`config.mk`:
```
export PLATFORM = asap7
export DESIGN_NAME = hazard_ctrl
export DESIGN_NICKNAME = d
export VERILOG_FILES = /design/src/rtl/hazard_ctrl.sv
export SDC_FILE = /design/constraint.sdc
export NUM_CORES = 1
export LEC_CHECK = 0
export BUFFER_PORTS_ARGS = -buffer_cell BUFx2_ASAP7_75t_R
export CELL_PAD_IN_SITES_DETAIL_PLACEMENT = 1
export CELL_PAD_IN_SITES_GLOBAL_PLACEMENT = 1
export CORE_AREA = 0.5 0.5 10.2 10.4
export CORNER = BC
export CTS_CLUSTER_DIAMETER = 50
export DETAILED_ROUTE_END_ITERATION = 7
export DIE_AREA = 0 0 10.7 10.9
export PLACE_DENSITY_LB_ADDON = 0.1
export REMOVE_ABC_BUFFERS = 1
export SYNTH_ARGS = -nofsm -noshare
export SYNTH_HDL_FRONTEND = slang
export SYNTH_SLANG_ARGS = --single-unit
export TNS_END_PERCENT = 50
```
`constraint.sdc`:
```
# times in ps, capacitances in fF
create_clock -name clk -period 220 [get_ports clk]
set_input_delay 11 -clock clk [delete_from_list [all_inputs] [get_ports clk]]
set_output_delay 11 -clock clk [all_outputs]
set_load 1 [all_outputs]
```
`src/rtl/hazard_ctrl.sv`:
```
// rtl/hazard_ctrl.sv - pipeline hazard detection, HI/LO busy tracking and stall counter
// Register hazards stall when a producer's result arrives later than the consumer needs it.
module hazard_ctrl (
  input  logic        clk,
  input  logic        reset,
  input  logic [4:0]  D_rs,
  input  logic [4:0]  D_rt,
  input  logic        D_use_rs,
  input  logic        D_use_rt,
  input  logic [1:0]  D_tuse_rs,
  input  logic [1:0]  D_tuse_rt,
  input  logic        D_is_md,
  input  logic [4:0]  E_wa,
  input  logic [4:0]  M_wa,
  input  logic [1:0]  E_tnew,
  input  logic [1:0]  M_tnew,
  input  logic        E_md_start,
  input  logic        E_md_op,
  output logic        stall,
  output logic        flush_E,
  output logic        md_busy,
  output logic        md_done,
  output logic [31:0] stall_cnt
);

  typedef enum logic {IDLE, BUSY} md_state_t;

  md_state_t   state, state_next;
  logic [3:0]  md_cnt, md_cnt_next;
  logic        md_done_next;
  logic        stall_rs, stall_rt, stall_md;

  // Register $0 never carries a real dependency.
  assign stall_rs = D_use_rs && (D_rs != 5'd0) &&
                    (((E_wa == D_rs) && (E_tnew > D_tuse_rs)) ||
                     ((M_wa == D_rs) && (M_tnew > D_tuse_rs)));

  assign stall_rt = D_use_rt && (D_rt != 5'd0) &&
                    (((E_wa == D_rt) && (E_tnew > D_tuse_rt)) ||
                     ((M_wa == D_rt) && (M_tnew > D_tuse_rt)));

  assign md_busy  = (state == BUSY);
  assign stall_md = D_is_md && (md_busy || E_md_start);
  assign stall    = stall_rs || stall_rt || stall_md;
  assign flush_E  = stall;

  always_comb begin
    state_next   = state;
    md_cnt_next  = md_cnt;
    md_done_next = 1'b0;
    case (state)
      IDLE: begin
        if (E_md_start) begin
          state_next  = BUSY;
          md_cnt_next = E_md_op ? 4'd10 : 4'd5;
        end
      end
      BUSY: begin
        // A start seen here is deliberately ignored: no reload, no extension.
        if (md_cnt == 4'd1) begin
          state_next   = IDLE;
          md_cnt_next  = 4'd0;
          md_done_next = 1'b1;
        end else begin
          md_cnt_next = md_cnt - 4'd1;
        end
      end
      default: begin
        state_next  = IDLE;
        md_cnt_next = 4'd0;
      end
    endcase
  end

  always_ff @(posedge clk or negedge reset) begin
    if (!reset) begin
      state   <= IDLE;
      md_cnt  <= 4'd0;
      md_done <= 1'b0;
    end else begin
      state   <= state_next;
      md_cnt  <= md_cnt_next;
      md_done <= md_done_next;
    end
  end

  always_ff @(posedge clk or negedge reset) begin
    if (!reset) begin
      stall_cnt <= 32'd0;
    end else if (stall && (stall_cnt != 32'hFFFF_FFFF)) begin
      stall_cnt <= stall_cnt + 32'd1;
    end
  end

endmodule

```
==> qor_table.md, run 1 <==
| Stage | Item | Reported |
|:---|:---|:---|
| sta | Final critical delay including setup and external delays | 232 ps |
| power | Design Power | 1.01 mW |
| setup path | Setup slack of the worst register-to-register path | -12 ps |
| sta | Setup violation total in the final timing report | 29 |
| power | IR Drop Worst-Case VDD | 5.72 mV |
| clock network | CTS H-Tree Depth | 2 |
| hold path | Hold Path Class | input port to flop |
| setup path | Startpoint kind of the worst setup timing path | flop |
| yosys | Flip-flop and latch count after synthesis | 38 |
| power | Leakage power figure | 30.1 nW |
| yosys | Count of mapped cells out of synthesis | 240 |
| drt | Total DRC errors in the routed layout | 0 |
| global route | First-pass GRT wire length | 1.19 mm |
| setup path | R2R cell count | 7 |
| setup path | Critical Path Max Stage Delay | 47 ps |
| sta | Number of failing hold endpoints at the final stage | 0 |
| drt | Antenna violation net count after detailed routing | 0 |
| setup path | Kind of end point of the critical path | flop |
| sta | Post-route worst setup slack | -11.9 ps |
| yosys | Unique cell type count in the Yosys netlist | 31 |
| layout | Final #Nets | 436 |
| setup path | Family with the most delay on the worst path | simple AND/OR/NAND/NOR gates |
| setup path | Count of buffer and inverter cells on the critical path | 1 |
| yosys | Most common library cells after synthesis | 43 x INVx1, 38 x DFFASRHQNx1, 25 x XNOR2x2 |
| yosys | Top cell type by total area after synthesis | DFFASRHQNx1 |
| global route | Number of global-route vias before repair | 2,842 |
| sta | Slew at the pin closest to its max-slew limit | 130 ps |
| setup path | Slowest stage cell on the critical path | DFFASRHQNx1 |
| yosys | Syn_area_per_cell | 0.147 um2 |
| setup path | CP Class | flop to flop |
| place | IO buf count | 70 |
| sta | Final slew viol count | 0 |
| clock network | CTS tree | built |
| clock network | Clk sinks | 38 |
| floorplanning | Number of cell rows | 36 |
| sta | RSZ-0062 raised after global routing | true |
| global route | Overflow after GRT | 0 |
| setup path | Data arrival time of the worst path | 259 ps |
| setup path | Setup crit start | stall_cnt[3] |
| drt | Wire length after detailed routing | 708 um |
| sta | Achievable clock frequency | 4310 MHz |
| floorplanning | Overall die height | 10.9 um |
| floorplanning | Floorplan Core Area | 93.4 um2 |
| yosys | Syn Std Cell Area | 35.3 um2 |
| sta | Max-slew headroom at the worst pin | 59.3% |
| place | Cell area after placement | 47.0 um2 |
| sta | Final period util | 105% |
| floorplanning | Die area | 117 um2 |
| sta | Hold slack final | 2.18 ps |
| drt | Vias | 2,618 |
| layout | Area used by multi-input combinational logic | 18.7 um2 |
| yosys | Most instantiated library cell after synthesis | INVx1 |
| setup path | Data required time at the worst endpoint | 247 ps |
| drt | Count of TritonRoute iterations in the first routing pass | 3 |
| setup path | Startpoint of the most critical register-to-register path | stall_cnt[3] |
| status | Failing checks | negative setup slack |
| layout | Total inserted antenna cells | 0 |
| drt | Vias per Instance | 5.52 |
| place | Detailed placer's ending HPWL | 604 um |
| yosys | Count of yosys warnings during synthesis | 1 |
| layout | Proportion of layout cells with a drive suffix above 1 | 48.5% |
| floorplanning | Top Ports | 71 |
| layout | FF+latch area | 14.4 um2 |
| layout | Area delta synth->final | 39.7% |
| layout | Fill cell instance count of the final layout | 687 |
| drt | Per-cell routed wire length | 1.49 um |
| yosys | Part of the Yosys area used for sequential elements | 40.9% |
| run | Maxcap violations | 0 |
| drt | First-iteration detailed-routing DRC count | 29 |
| yosys | Leading post-synthesis cells by cell area | DFFASRHQNx1 41%, XNOR2x2 11%, XNOR2x1 6.5%, INVx1 5.3%, AOI21x1 4.6% |
| clock network | Cell chosen for the clock root | BUFx2 |
| clock network | Maximum buffer depth of the clock tree | 2 |
| clock network | Clock transition time at the flip-flop clock pins of the worst setup and hold paths | 29 ps |
| power | Power per unit of standard cell area | 20,600 mW/mm2 |
| setup path | Worst setup path end | stall_cnt[24] |
| status | Run status | complete, but fails checks |
| setup path | R2r endpoint | stall_cnt[24] |
| sta | Clock Skew | 4.02 ps |
| clock network | Clock buffers created by TritonCTS | 5 |
| floorplanning | Horiz. Die Dim | 10.7 um |
| global route | Pin count of the biggest net entering global routing | 39 |
| layout | Post-route cell area | 49.2 um2 |
| setup path | Number of gates on the worst path with buffers counted | 7 |
| floorplanning | Initial cell density of the core | 37.7% |
| clock network | Worst-skew pair later-pin latency | 40 ps |
| setup path | Cells traversed along the worst timing path | OR5x1, OR3x2, OR3x1, OR4x1, INVx2, AND5x2, OA21x2 |
| yosys | Most used flip-flop cell after synthesis | DFFASRHQNx1 |
| yosys | Fraction of post-synthesis cell area in the top cell type by area | 40.9% |
| place | Global placement routability congestion | 0.510 |
| setup path | Worst Path Max Fanout | 4 |
| yosys | Fraction of synthesis flops using an asynchronous set or reset pin | 100% |
| global route | Global-route usage over all layers | 7.90% |
==> flip-flops by register name, indices dropped and copies added (netlist names) <==
register   count
md_cnt         4
stall_cnt     32
md_busy        1
md_done        1
==> worst reg2reg max path: cells and delay by family (launching register included) <==
family	cells	stage delay, ps
AND/OR/NAND/NOR	5	146
flip-flops	1	47
AO/OA/AOI/OAI	1	17
buffers and inverters	1	11
==> worst min-delay path by stage <==
| stage | startpoint | endpoint | slack [ps] | depth (start not counted) |
|---|---|---|---|---|
| 2_1_floorplan | reset | md_busy | -6 | 0 |
| 3_3_place_gp | E_md_start | md_busy | 31 | 3 |
| 3_5_place_dp | E_md_start | md_busy | 32 | 3 |
| 4_1_cts | E_md_op | md_cnt[1] | 2 | 4 |
| 5_1_grt | E_md_op | md_cnt[1] | 3 | 4 |
| 6_report | E_md_op | md_cnt[1] | 2 | 4 |
==> area by class of cell <==
cell class | instances | area share [%]
clock buffer | 5 | 0.740
clock inverter | 3 | 0.503
inverter | 45 | 4.06
multi-input combinational | 151 | 37.9
sequential | 38 | 29.3
tap | 72 | 4.26
tie | 38 | 3.38
timing repair buffer | 122 | 19.9
==> stage by stage <==
step                utilization, %  TNS, ps  worst slack (ps)  cells
detailed placement            50.3     -129             -15.3    454
global route                  52.7     -359             -18.7    474
CTS                           52.1     -203             -11.7    470
floorplan                        -     -749             -32.7    272
global placement              50.3    -74.6             -12.6    454
finish                        52.7     -152             -11.9    474
==> power breakdown <==
part	leakage, nW	switching, mW	internal [mW]
sequential	4.53	0.0475	0.318
clock	0.397	0.0959	0.0402
combinational	25.2	0.219	0.292
total	30.1	0.363	0.650
==> timing repair <==
action / CTS / global route
setup buffers: 5 / 4
gates resized for setup: 10 / 3
pin swaps: 9 / 4
hold buffers: 3 / 0
endpoints found under the setup margin: 29 / 29
endpoints found under the hold margin: 40 / 0
==> cells in the final DEF (no fill, tap or decap), drive strengths merged, types with 5 or more instances in the layout <==
cell type  netlist  layout
AND3            17      17
AND4            11      11
AOI21           14      14
BUF              5     127
DFFASRHQN       38      38
INV             45      48
NOR2            13      13
OA21            11      11
OA211            5       5
OR3              6       6
OR4              8       8
TIEHI            1      38
XNOR2           38      38
==> per-layer routing <==
layer	part of all wire (%)	GRT usage, %	wire (um)
M2	38	16.6	268
M3	53	17.0	377
M4	5.6	2.13	40
M5	3.1	2.51	22
M6	0	0	0
M7	0	0	0
==> logic make-up (layout without fill, tap and decap cells) <==
| kind of cell | after synthesis | in the layout | share of synthesized area, % |
|---|---|---|---|
| flip-flops | 38 | 38 | 40.9 |
| other | 1 | 38 | 0.124 |
| AND/OR/NAND/NOR | 71 | 71 | 19.9 |
| XOR/XNOR | 39 | 39 | 18.3 |
| AO/OA/AOI/OAI | 41 | 41 | 13.2 |
| buffers and inverters | 50 | 175 | 7.65 |
Power figures use the tool's default switching activity.
==> run 2, diff against run 1 <==
--- a/config.mk
+++ b/config.mk
@@ -8,14 +8,14 @@
 export BUFFER_PORTS_ARGS = -buffer_cell BUFx2_ASAP7_75t_R
 export CELL_PAD_IN_SITES_DETAIL_PLACEMENT = 1
 export CELL_PAD_IN_SITES_GLOBAL_PLACEMENT = 1
-export CORE_AREA = 0.5 0.5 10.2 10.4
+export CORE_AREA = 0.5 0.5 12.5 12.7
 export CORNER = BC
 export CTS_CLUSTER_DIAMETER = 50
 export DETAILED_ROUTE_END_ITERATION = 7
-export DIE_AREA = 0 0 10.7 10.9
-export PLACE_DENSITY_LB_ADDON = 0.1
+export DIE_AREA = 0 0 13 13.2
+export PLACE_DENSITY = 0.52
 export REMOVE_ABC_BUFFERS = 1
 export SYNTH_ARGS = -nofsm -noshare
 export SYNTH_HDL_FRONTEND = slang
 export SYNTH_SLANG_ARGS = --single-unit
-export TNS_END_PERCENT = 50
+export TNS_END_PERCENT = 1
==> qor_table.md, run 2 (synthesis gave the netlist of run 1 again) <==
| Stage | Item | Reported | Delta |
|:---|:---|:---|:---|
| floorplanning | Overall die height | 13.2 um | was 10.9 um |
| global route | First-pass GRT wire length | 1.25 mm | was 1.19 mm |
| layout | Biggest regs | stall_cnt x32, md_cnt x4 | unchanged |
| sta | Final critical delay including setup and external delays | 233 ps | was 232 ps |
| setup path | Data arrival time of the worst path | 262 ps | was 259 ps |
| sta | Number of failing hold endpoints at the final stage | 0 | unchanged |
| clock network | Clock transition time at the flip-flop clock pins of the worst setup and hold paths | 16 ps | was 29 ps |
| global route | Overflow after GRT | 0 | unchanged |
| drt | Vias per Instance | 5.47 | was 5.52 |
| status | Run status | complete, but fails checks | unchanged |
| layout | Proportion of layout cells with a drive suffix above 1 | 46.7% | was 48.5% |
| drt | Wire length on M2 | 317 um | was 268 um |
| hold path | Hold Path Class | input port to asynchronous set/reset pin | was input port to flop |
| place | Number of placed instances, taps included | 472 | was 454 |
| layout | Area delta synth->final | 39.4% | was 39.7% |
| clock network | CTS H-Tree Depth | 2 | unchanged |
| floorplanning | Top Ports | 71 | unchanged |
| clock network | Clk sinks | 38 | unchanged |
| clock network | Cell chosen for the clock root | BUFx4 | was BUFx2 |
| sta | Final period util | 106% | was 105% |
| drt | Per-cell routed wire length | 1.54 um | was 1.49 um |
| setup path | Worst Path Max Fanout | 13 | was 4 |
| setup path | Slowest stage cell on the critical path | DFFASRHQNx1 | unchanged |
| sta | Achievable clock frequency | 4290 MHz | was 4310 MHz |
| clock network | Maximum buffer depth of the clock tree | 2 | unchanged |
| clock network | Clock buffers created by TritonCTS | 5 | unchanged |
| layout | Leading cell types in the layout, fill and taps excluded | 74 x BUFx2, 43 x INVx1, 41 x BUFx3 | was 78 x BUFx2, 46 x BUFx3, 43 x INVx1 |
| floorplanning | Initial cell density of the core | 24.3% | was 37.7% |
| drt | Total DRC errors in the routed layout | 0 | unchanged |
| drt | Vias | 2,658 | was 2,618 |
| layout | Total inserted antenna cells | 0 | unchanged |
| setup path | Cells traversed along the worst timing path | OR5x1, OR3x2, OR3x1, OA31x2, BUFx6f, AND3x1, XNOR2x2 | was OR5x1, OR3x2, OR3x1, OR4x1, INVx2, AND5x2, OA21x2 |
| setup path | Critical Path Max Stage Delay | 44 ps | was 47 ps |
| drt | M3 layer wire length in the routed design | 353 um | was 377 um |
| place | Placement Setup Slack | -15.5 ps | was -15.3 ps |
| place | Detailed placer's ending HPWL | 631 um | was 604 um |
| layout | Count of placed standard cells in the final layout, fillers left out | 486 | was 474 |
| drt | Wire length after detailed routing | 749 um | was 708 um |
| sta | Max-slew headroom at the worst pin | 60.0% | was 59.3% |
| global route | Pin count of the biggest net entering global routing | 39 | unchanged |
| layout | Top register by number of flip-flops | stall_cnt | unchanged |
| setup path | Family with the most delay on the worst path | simple AND/OR/NAND/NOR gates | unchanged |
| power | IR Drop Worst-Case VDD | 5.25 mV | was 5.72 mV |
| place | Global placement routability congestion | 0.526 | was 0.510 |
| global route | Global-route usage over all layers | 5.70% | was 7.90% |
| sta | RSZ-0062 raised after global routing | true | unchanged |
| drt | M4 routed wirelength | 57 um | was 40 um |
| layout | Number of flip-flops in the largest register | 32 | unchanged |
| setup path | Startpoint kind of the worst setup timing path | flop | unchanged |
| place | IO buf count | 70 | unchanged |
| clock network | CTS tree | built | unchanged |
| drt | Count of TritonRoute iterations in the first routing pass | 2 | was 3 |
| drt | Antenna violation net count after detailed routing | 0 | unchanged |
| floorplanning | Die area | 172 um2 | was 117 um2 |
| floorplanning | Floorplan Core Area | 145 um2 | was 93.4 um2 |
| drt | First-iteration detailed-routing DRC count | 22 | was 29 |
| power | Power per unit of standard cell area | 21,600 mW/mm2 | was 20,600 mW/mm2 |
| setup path | Count of buffer and inverter cells on the critical path | 1 | unchanged |
| sta | Slew at the pin closest to its max-slew limit | 128 ps | was 130 ps |
| global route | Number of global-route vias before repair | 2,694 | was 2,842 |
| status | Failing checks | negative setup slack | unchanged |
| setup path | Kind of end point of the critical path | flop | unchanged |
| clock network | Worst-skew pair later-pin latency | 42 ps | was 40 ps |
| setup path | CP Class | flop to flop | unchanged |
| power | Leakage power figure | 29.9 nW | was 30.1 nW |
| sta | Final slew viol count | 0 | unchanged |
| sta | Setup violation total in the final timing report | 29 | unchanged |
| setup path | Data required time at the worst endpoint | 249 ps | was 247 ps |
| sta | Clock Skew | 2.65 ps | was 4.02 ps |
| layout | Final #Nets | 430 | was 436 |
| sta | Post-route worst setup slack | -13.0 ps | was -11.9 ps |
| floorplanning | Horiz. Die Dim | 13 um | was 10.7 um |
| floorplanning | Number of cell rows | 45 | was 36 |
| layout | Commonest non-fill, non-tap cell in the layout | BUFx2 | unchanged |
| run | Maxcap violations | 0 | unchanged |
## run 2: report_power, final
part | internal, mW | switching [mW] | total [mW]
Combinational | 0.278 | 0.220 | 0.497
Clock | 0.111 | 0.0854 | 0.196
Sequential | 0.319 | 0.0471 | 0.366
## run 2: metrics by stage
stage	power [mW]	utilization [%]	area, um2	setup TNS, ps	hold WS, ps
finish	1.06	33.9	49.1	-152	0.929
global route	1.11	33.9	49.1	-284	3.91
CTS	1.07	33.8	48.9	-209	2.56
detailed placement	0.862	32.8	47.5	-172	32.7
global placement	0.859	32.8	47.5	-148	32.0
floorplan	0.677	-	36.2	-749	-5.90
## run 2: metal layers
layer  share of wire [%]  up-vias  GRT usage, %
M3                    47      103          10.7
M7                     0        -             0
M6                     0        0             0
M1                     -     1058             -
M4                   7.6       26          2.26
M2                    42     1471          13.2
M5                   2.7        0          1.83
## run 2: path summary, 6_finish.rpt
kind,to,start,slack [ps],cells past startpoint
min in group clk,md_cnt[1],E_md_op,4,4
min,stall_cnt[21],reset,0.9,2
max reg2reg,stall_cnt[21],stall_cnt[4],-13,7
max,stall_cnt[21],stall_cnt[4],-13,7
max in group asynchronous,stall_cnt[1],reset,191,2
min reg2reg,stall_cnt[31],stall_cnt[31],40,1
## run 2: layout make-up
type,instances,area [um2]
Inverter,45,2.00
Tap cell,90,2.62
Multi-Input combinational cell,151,18.3
Sequential cell,38,14.4
Tie cell,38,1.66
Clock buffer,8,0.991
Timing Repair Buffer,116,9.20
Fill cell,880,95.8
## run 2: timing repair
action | CTS | global route
gates resized for setup | 6 | 2
setup endpoints to repair | 29 | 30
hold buffers | 3 | 0
endpoints found under the hold margin | 40 | 0
pin swaps | 8 | 4
setup buffers | 1 | 2
==> run 3, diff against run 2 <==
--- a/config.mk
+++ b/config.mk
@@ -5,15 +5,16 @@
 export SDC_FILE = /design/constraint.sdc
 export NUM_CORES = 1
 export LEC_CHECK = 0
+export ABC_AREA = 1
 export BUFFER_PORTS_ARGS = -buffer_cell BUFx2_ASAP7_75t_R
 export CELL_PAD_IN_SITES_DETAIL_PLACEMENT = 1
 export CELL_PAD_IN_SITES_GLOBAL_PLACEMENT = 1
-export CORE_AREA = 0.5 0.5 12.5 12.7
+export CORE_AREA = 0.5 0.5 15 15.2
 export CORNER = BC
 export CTS_CLUSTER_DIAMETER = 50
 export DETAILED_ROUTE_END_ITERATION = 7
-export DIE_AREA = 0 0 13 13.2
-export PLACE_DENSITY = 0.52
+export DIE_AREA = 0 0 15.5 15.7
+export PLACE_DENSITY = 0.5
 export REMOVE_ABC_BUFFERS = 1
 export SYNTH_ARGS = -nofsm -noshare
 export SYNTH_HDL_FRONTEND = slang
==> qor_table.md, run 3 <==
| Stage | Item | Reported | Delta |
|:---|:---|:---|:---|
| status | Run status | complete, but fails checks | unchanged |
| status | Failing checks | negative setup slack | unchanged |
| layout | Post-route cell area | 65.3 um2 | was 49.1 um2 |
| yosys | Leading post-synthesis cells by cell area | DFFASRHQNx1 28%, NAND2x2 17%, XOR2x2 11%, OAI21x1 7.2%, NOR2x1 6.1% | was DFFASRHQNx1 41%, XNOR2x2 11%, XNOR2x1 6.5%, INVx1 5.3%, AOI21x1 4.6% |
| setup path | CP Class | flop to flop | unchanged |
| layout | Number of flip-flops in the largest register | 32 | unchanged |
| sta | Slew at the pin closest to its max-slew limit | 131 ps | was 128 ps |
| layout | Area delta synth->final | 26.3% | was 39.4% |
| place | Placement Setup Slack | -2.47 ps | was -15.5 ps |
| yosys | Part of the Yosys area used for sequential elements | 27.9% | was 40.9% |
| place | IO buf count | 70 | unchanged |
| layout | Commonest non-fill, non-tap cell in the layout | BUFx2 | unchanged |
| clock network | Maximum buffer depth of the clock tree | 2 | unchanged |
| sta | Final period util | 100% | was 106% |
| clock network | Cell chosen for the clock root | BUFx4 | unchanged |
| setup path | Data arrival time of the worst path | 250 ps | was 262 ps |
| sta | Final critical delay including setup and external delays | 221 ps | was 233 ps |
| yosys | Fraction of post-synthesis cell area in the top cell type by area | 27.9% | was 40.9% |
| layout | FF+latch area | 14.4 um2 | unchanged |
| sta | Post-route worst setup slack | -0.573 ps | was -13.0 ps |
| sta | RSZ-0062 raised after global routing | true | unchanged |
| layout | Final #Nets | 557 | was 430 |
| clock network | Clock transition time at the flip-flop clock pins of the worst setup and hold paths | 17 ps | was 16 ps |
| drt | Wire length after detailed routing | 1.12 mm | was 749 um |
| yosys | Top cell type by total area after synthesis | DFFASRHQNx1 | unchanged |
| sta | Achievable clock frequency | 4530 MHz | was 4290 MHz |
| yosys | Syn_area_per_cell | 0.139 um2 | was 0.147 um2 |
| floorplanning | Die area | 243 um2 | was 172 um2 |
| hold path | Worst hold path stage count | 4 |  |
| power | Power per unit of standard cell area | 14,100 mW/mm2 | was 21,600 mW/mm2 |
| run | Maxcap violations | 0 | unchanged |
| floorplanning | Top Ports | 71 | unchanged |
| global route | Pin count of the biggest net entering global routing | 39 | unchanged |
| yosys | Count of mapped cells out of synthesis | 373 | was 240 |
| hold path | Hold Path Class | input port to flop | was input port to asynchronous set/reset pin |
| floorplanning | Floorplan Core Area | 210 um2 | was 145 um2 |
| power | Design Power | 0.921 mW | was 1.06 mW |
| drt | Antenna violation net count after detailed routing | 0 | unchanged |
| place | Global placement routability congestion | 0.533 | was 0.526 |
| place | Cell area after placement | 63.9 um2 | was 47.5 um2 |
| layout | Area used by multi-input combinational logic | 33.5 um2 | was 18.3 um2 |
| floorplanning | Initial cell density of the core | 24.6% | was 24.3% |
| floorplanning | Horiz. Die Dim | 15.5 um | was 13 um |
| layout | Top register by number of flip-flops | stall_cnt | unchanged |
| power | Leakage power figure | 38.9 nW | was 29.9 nW |
| drt | First-iteration detailed-routing DRC count | 59 | was 22 |
| setup path | Kind of end point of the critical path | flop | unchanged |
| drt | Per-cell routed wire length | 1.78 um | was 1.54 um |
| place | Detailed placer's ending HPWL | 910 um | was 631 um |
| yosys | Most common library cells after synthesis | 61 x NAND2x2, 49 x INVx1, 38 x DFFASRHQNx1 | was 43 x INVx1, 38 x DFFASRHQNx1, 25 x XNOR2x2 |
| clock network | Clock buffers created by TritonCTS | 5 | unchanged |
| layout | Leading cell types in the layout, fill and taps excluded | 73 x BUFx2, 62 x NAND2x2, 47 x INVx1 | was 74 x BUFx2, 43 x INVx1, 41 x BUFx3 |
| yosys | Most used flip-flop cell after synthesis | DFFASRHQNx1 | unchanged |
| yosys | Fraction of synthesis flops using an asynchronous set or reset pin | 100% | unchanged |
| yosys | Most instantiated library cell after synthesis | NAND2x2 | was INVx1 |
| clock network | CTS H-Tree Depth | 2 | unchanged |
| sta | Number of failing hold endpoints at the final stage | 0 | unchanged |
| setup path | Worst Path Max Fanout | 8 | was 13 |
| sta | Clock Skew | 2.19 ps | was 2.65 ps |
| global route | Global-route usage over all layers | 5.87% | was 5.70% |
| clock network | Worst-skew pair later-pin latency | 42 ps | about the same |
| floorplanning | Number of cell rows | 54 | was 45 |
| layout | Total inserted antenna cells | 0 | unchanged |
| sta | Hold slack final | 1.00 ps | was 0.929 ps |
| yosys | Syn Std Cell Area | 51.7 um2 | was 35.3 um2 |
| clock network | CTS tree | built | unchanged |
| drt | Vias per Instance | 5.52 | was 5.47 |
| setup path | R2R cell count | 7 | unchanged |
| drt | Total DRC errors in the routed layout | 0 | unchanged |
| global route | First-pass GRT wire length | 1.83 mm | was 1.25 mm |
| sta | Max-slew headroom at the worst pin | 59.0% | was 60.0% |
| layout | Fill cell instance count of the final layout | 1,209 | was 880 |
| drt | Count of TritonRoute iterations in the first routing pass | 2 | unchanged |
| sta | Setup total negative slack | -0.573 ps | was -152 ps |
| layout | Biggest regs | stall_cnt x32, md_cnt x4 | unchanged |
| yosys | Flip-flop and latch count after synthesis | 38 | unchanged |
| yosys | Unique cell type count in the Yosys netlist | 31 | unchanged |
| yosys | Count of yosys warnings during synthesis | 1 | unchanged |
| layout | Proportion of layout cells with a drive suffix above 1 | 48.6% | was 46.7% |
| power | IR Drop Worst-Case VDD | 2.86 mV | was 5.25 mV |
| setup path | Data required time at the worst endpoint | 250 ps | was 249 ps |
| sta | Setup violation total in the final timing report | 1 | was 29 |
| clock network | Clk sinks | 38 | unchanged |
| sta | Final slew viol count | 0 | unchanged |
| global route | Number of global-route vias before repair | 3,680 | was 2,694 |
| global route | Overflow after GRT | 0 | unchanged |
| drt | Vias | 3,471 | was 2,658 |
| floorplanning | Overall die height | 15.7 um | was 13.2 um |
| setup path | Startpoint kind of the worst setup timing path | flop | unchanged |
[run 3: cell count changes after synthesis, moves of 18 or more]
| cell | change |
|---|---|
| NAND2x1 | +27 |
| NAND2x2 | +61 |
| NOR2x1 | +23 |
| OAI21x1 | +30 |
| XNOR2x2 | -18 |
| XOR2x2 | +34 |
[run 3: cell families after synthesis]
group	after synthesis	share of synthesized area (%)
buf+inv	66	7.48
simple gates	171	38.9
flops	38	27.9
compound gates	55	12.7
xor+xnor	42	13.0
other cells	1	0.0846
[run 3: path summary, 6_finish.rpt]
check,startpoint,endpoint,slack [ps]
min in group asynchronous,reset,stall_cnt[18],5
hold / removal,E_md_start,md_busy,1
setup reg to reg,stall_cnt[26],stall_cnt[0],-0.6
max in group asynchronous,reset,stall_cnt[7],193
setup / recovery,stall_cnt[26],stall_cnt[0],-0.6
hold reg to reg,md_cnt[2],md_cnt[2],44
[run 3: cell type report]
class | count | area share, %
clock buffer | 6 | 1.05
inverter | 56 | 3.98
multi-input combinational | 268 | 51.3
sequential | 38 | 22.1
tap | 108 | 4.82
tie | 38 | 2.55
timing repair buffer | 115 | 14.2
[run 3: per-layer routing]
metal | up-vias | wire [um] | part of all wire (%) | GRT usage [%]
M1 | 1411 | - | - | -
M2 | 1938 | 461 | 41 | 12.8
M3 | 96 | 576 | 51 | 12.6
M4 | 26 | 54 | 4.8 | 1.51
M5 | 0 | 26 | 2.3 | 1.47
M6 | 0 | 0 | 0 | 0
M7 | - | 0 | 0 | 0
[run 3: where the power goes]
group | leakage, nW | switching, mW | internal, mW
sequential | 3.94 | 0.0346 | 0.234
clock | 0.533 | 0.0875 | 0.0751
combinational | 34.4 | 0.258 | 0.232
total | 38.9 | 0.380 | 0.541
[run 3: critical path, stage by stage, from the launching register on]
cell         delay, ps
DFFASRHQNx1         51
NOR2x1              15
AND3x1              20
NAND2x1             22
NOR3x2              19
AOI21x1             25
BUFx6f              26
XOR2x2              27
[run 3: metrics by stage]
stage	util, %	instances
floorplan	-	400
global placement	30.4	618
detailed placement	30.4	618
CTS	31.0	629
global route	31.1	629
finish	31.1	629
[run 3: what timing repair did]
item                                    CTS  global route
endpoints found under the setup margin   33            33
endpoints found under the hold margin    42             0
resized for setup                         4             4
pin swaps                                 1            28
setup buffers                             2             0
hold buffers                              3             0
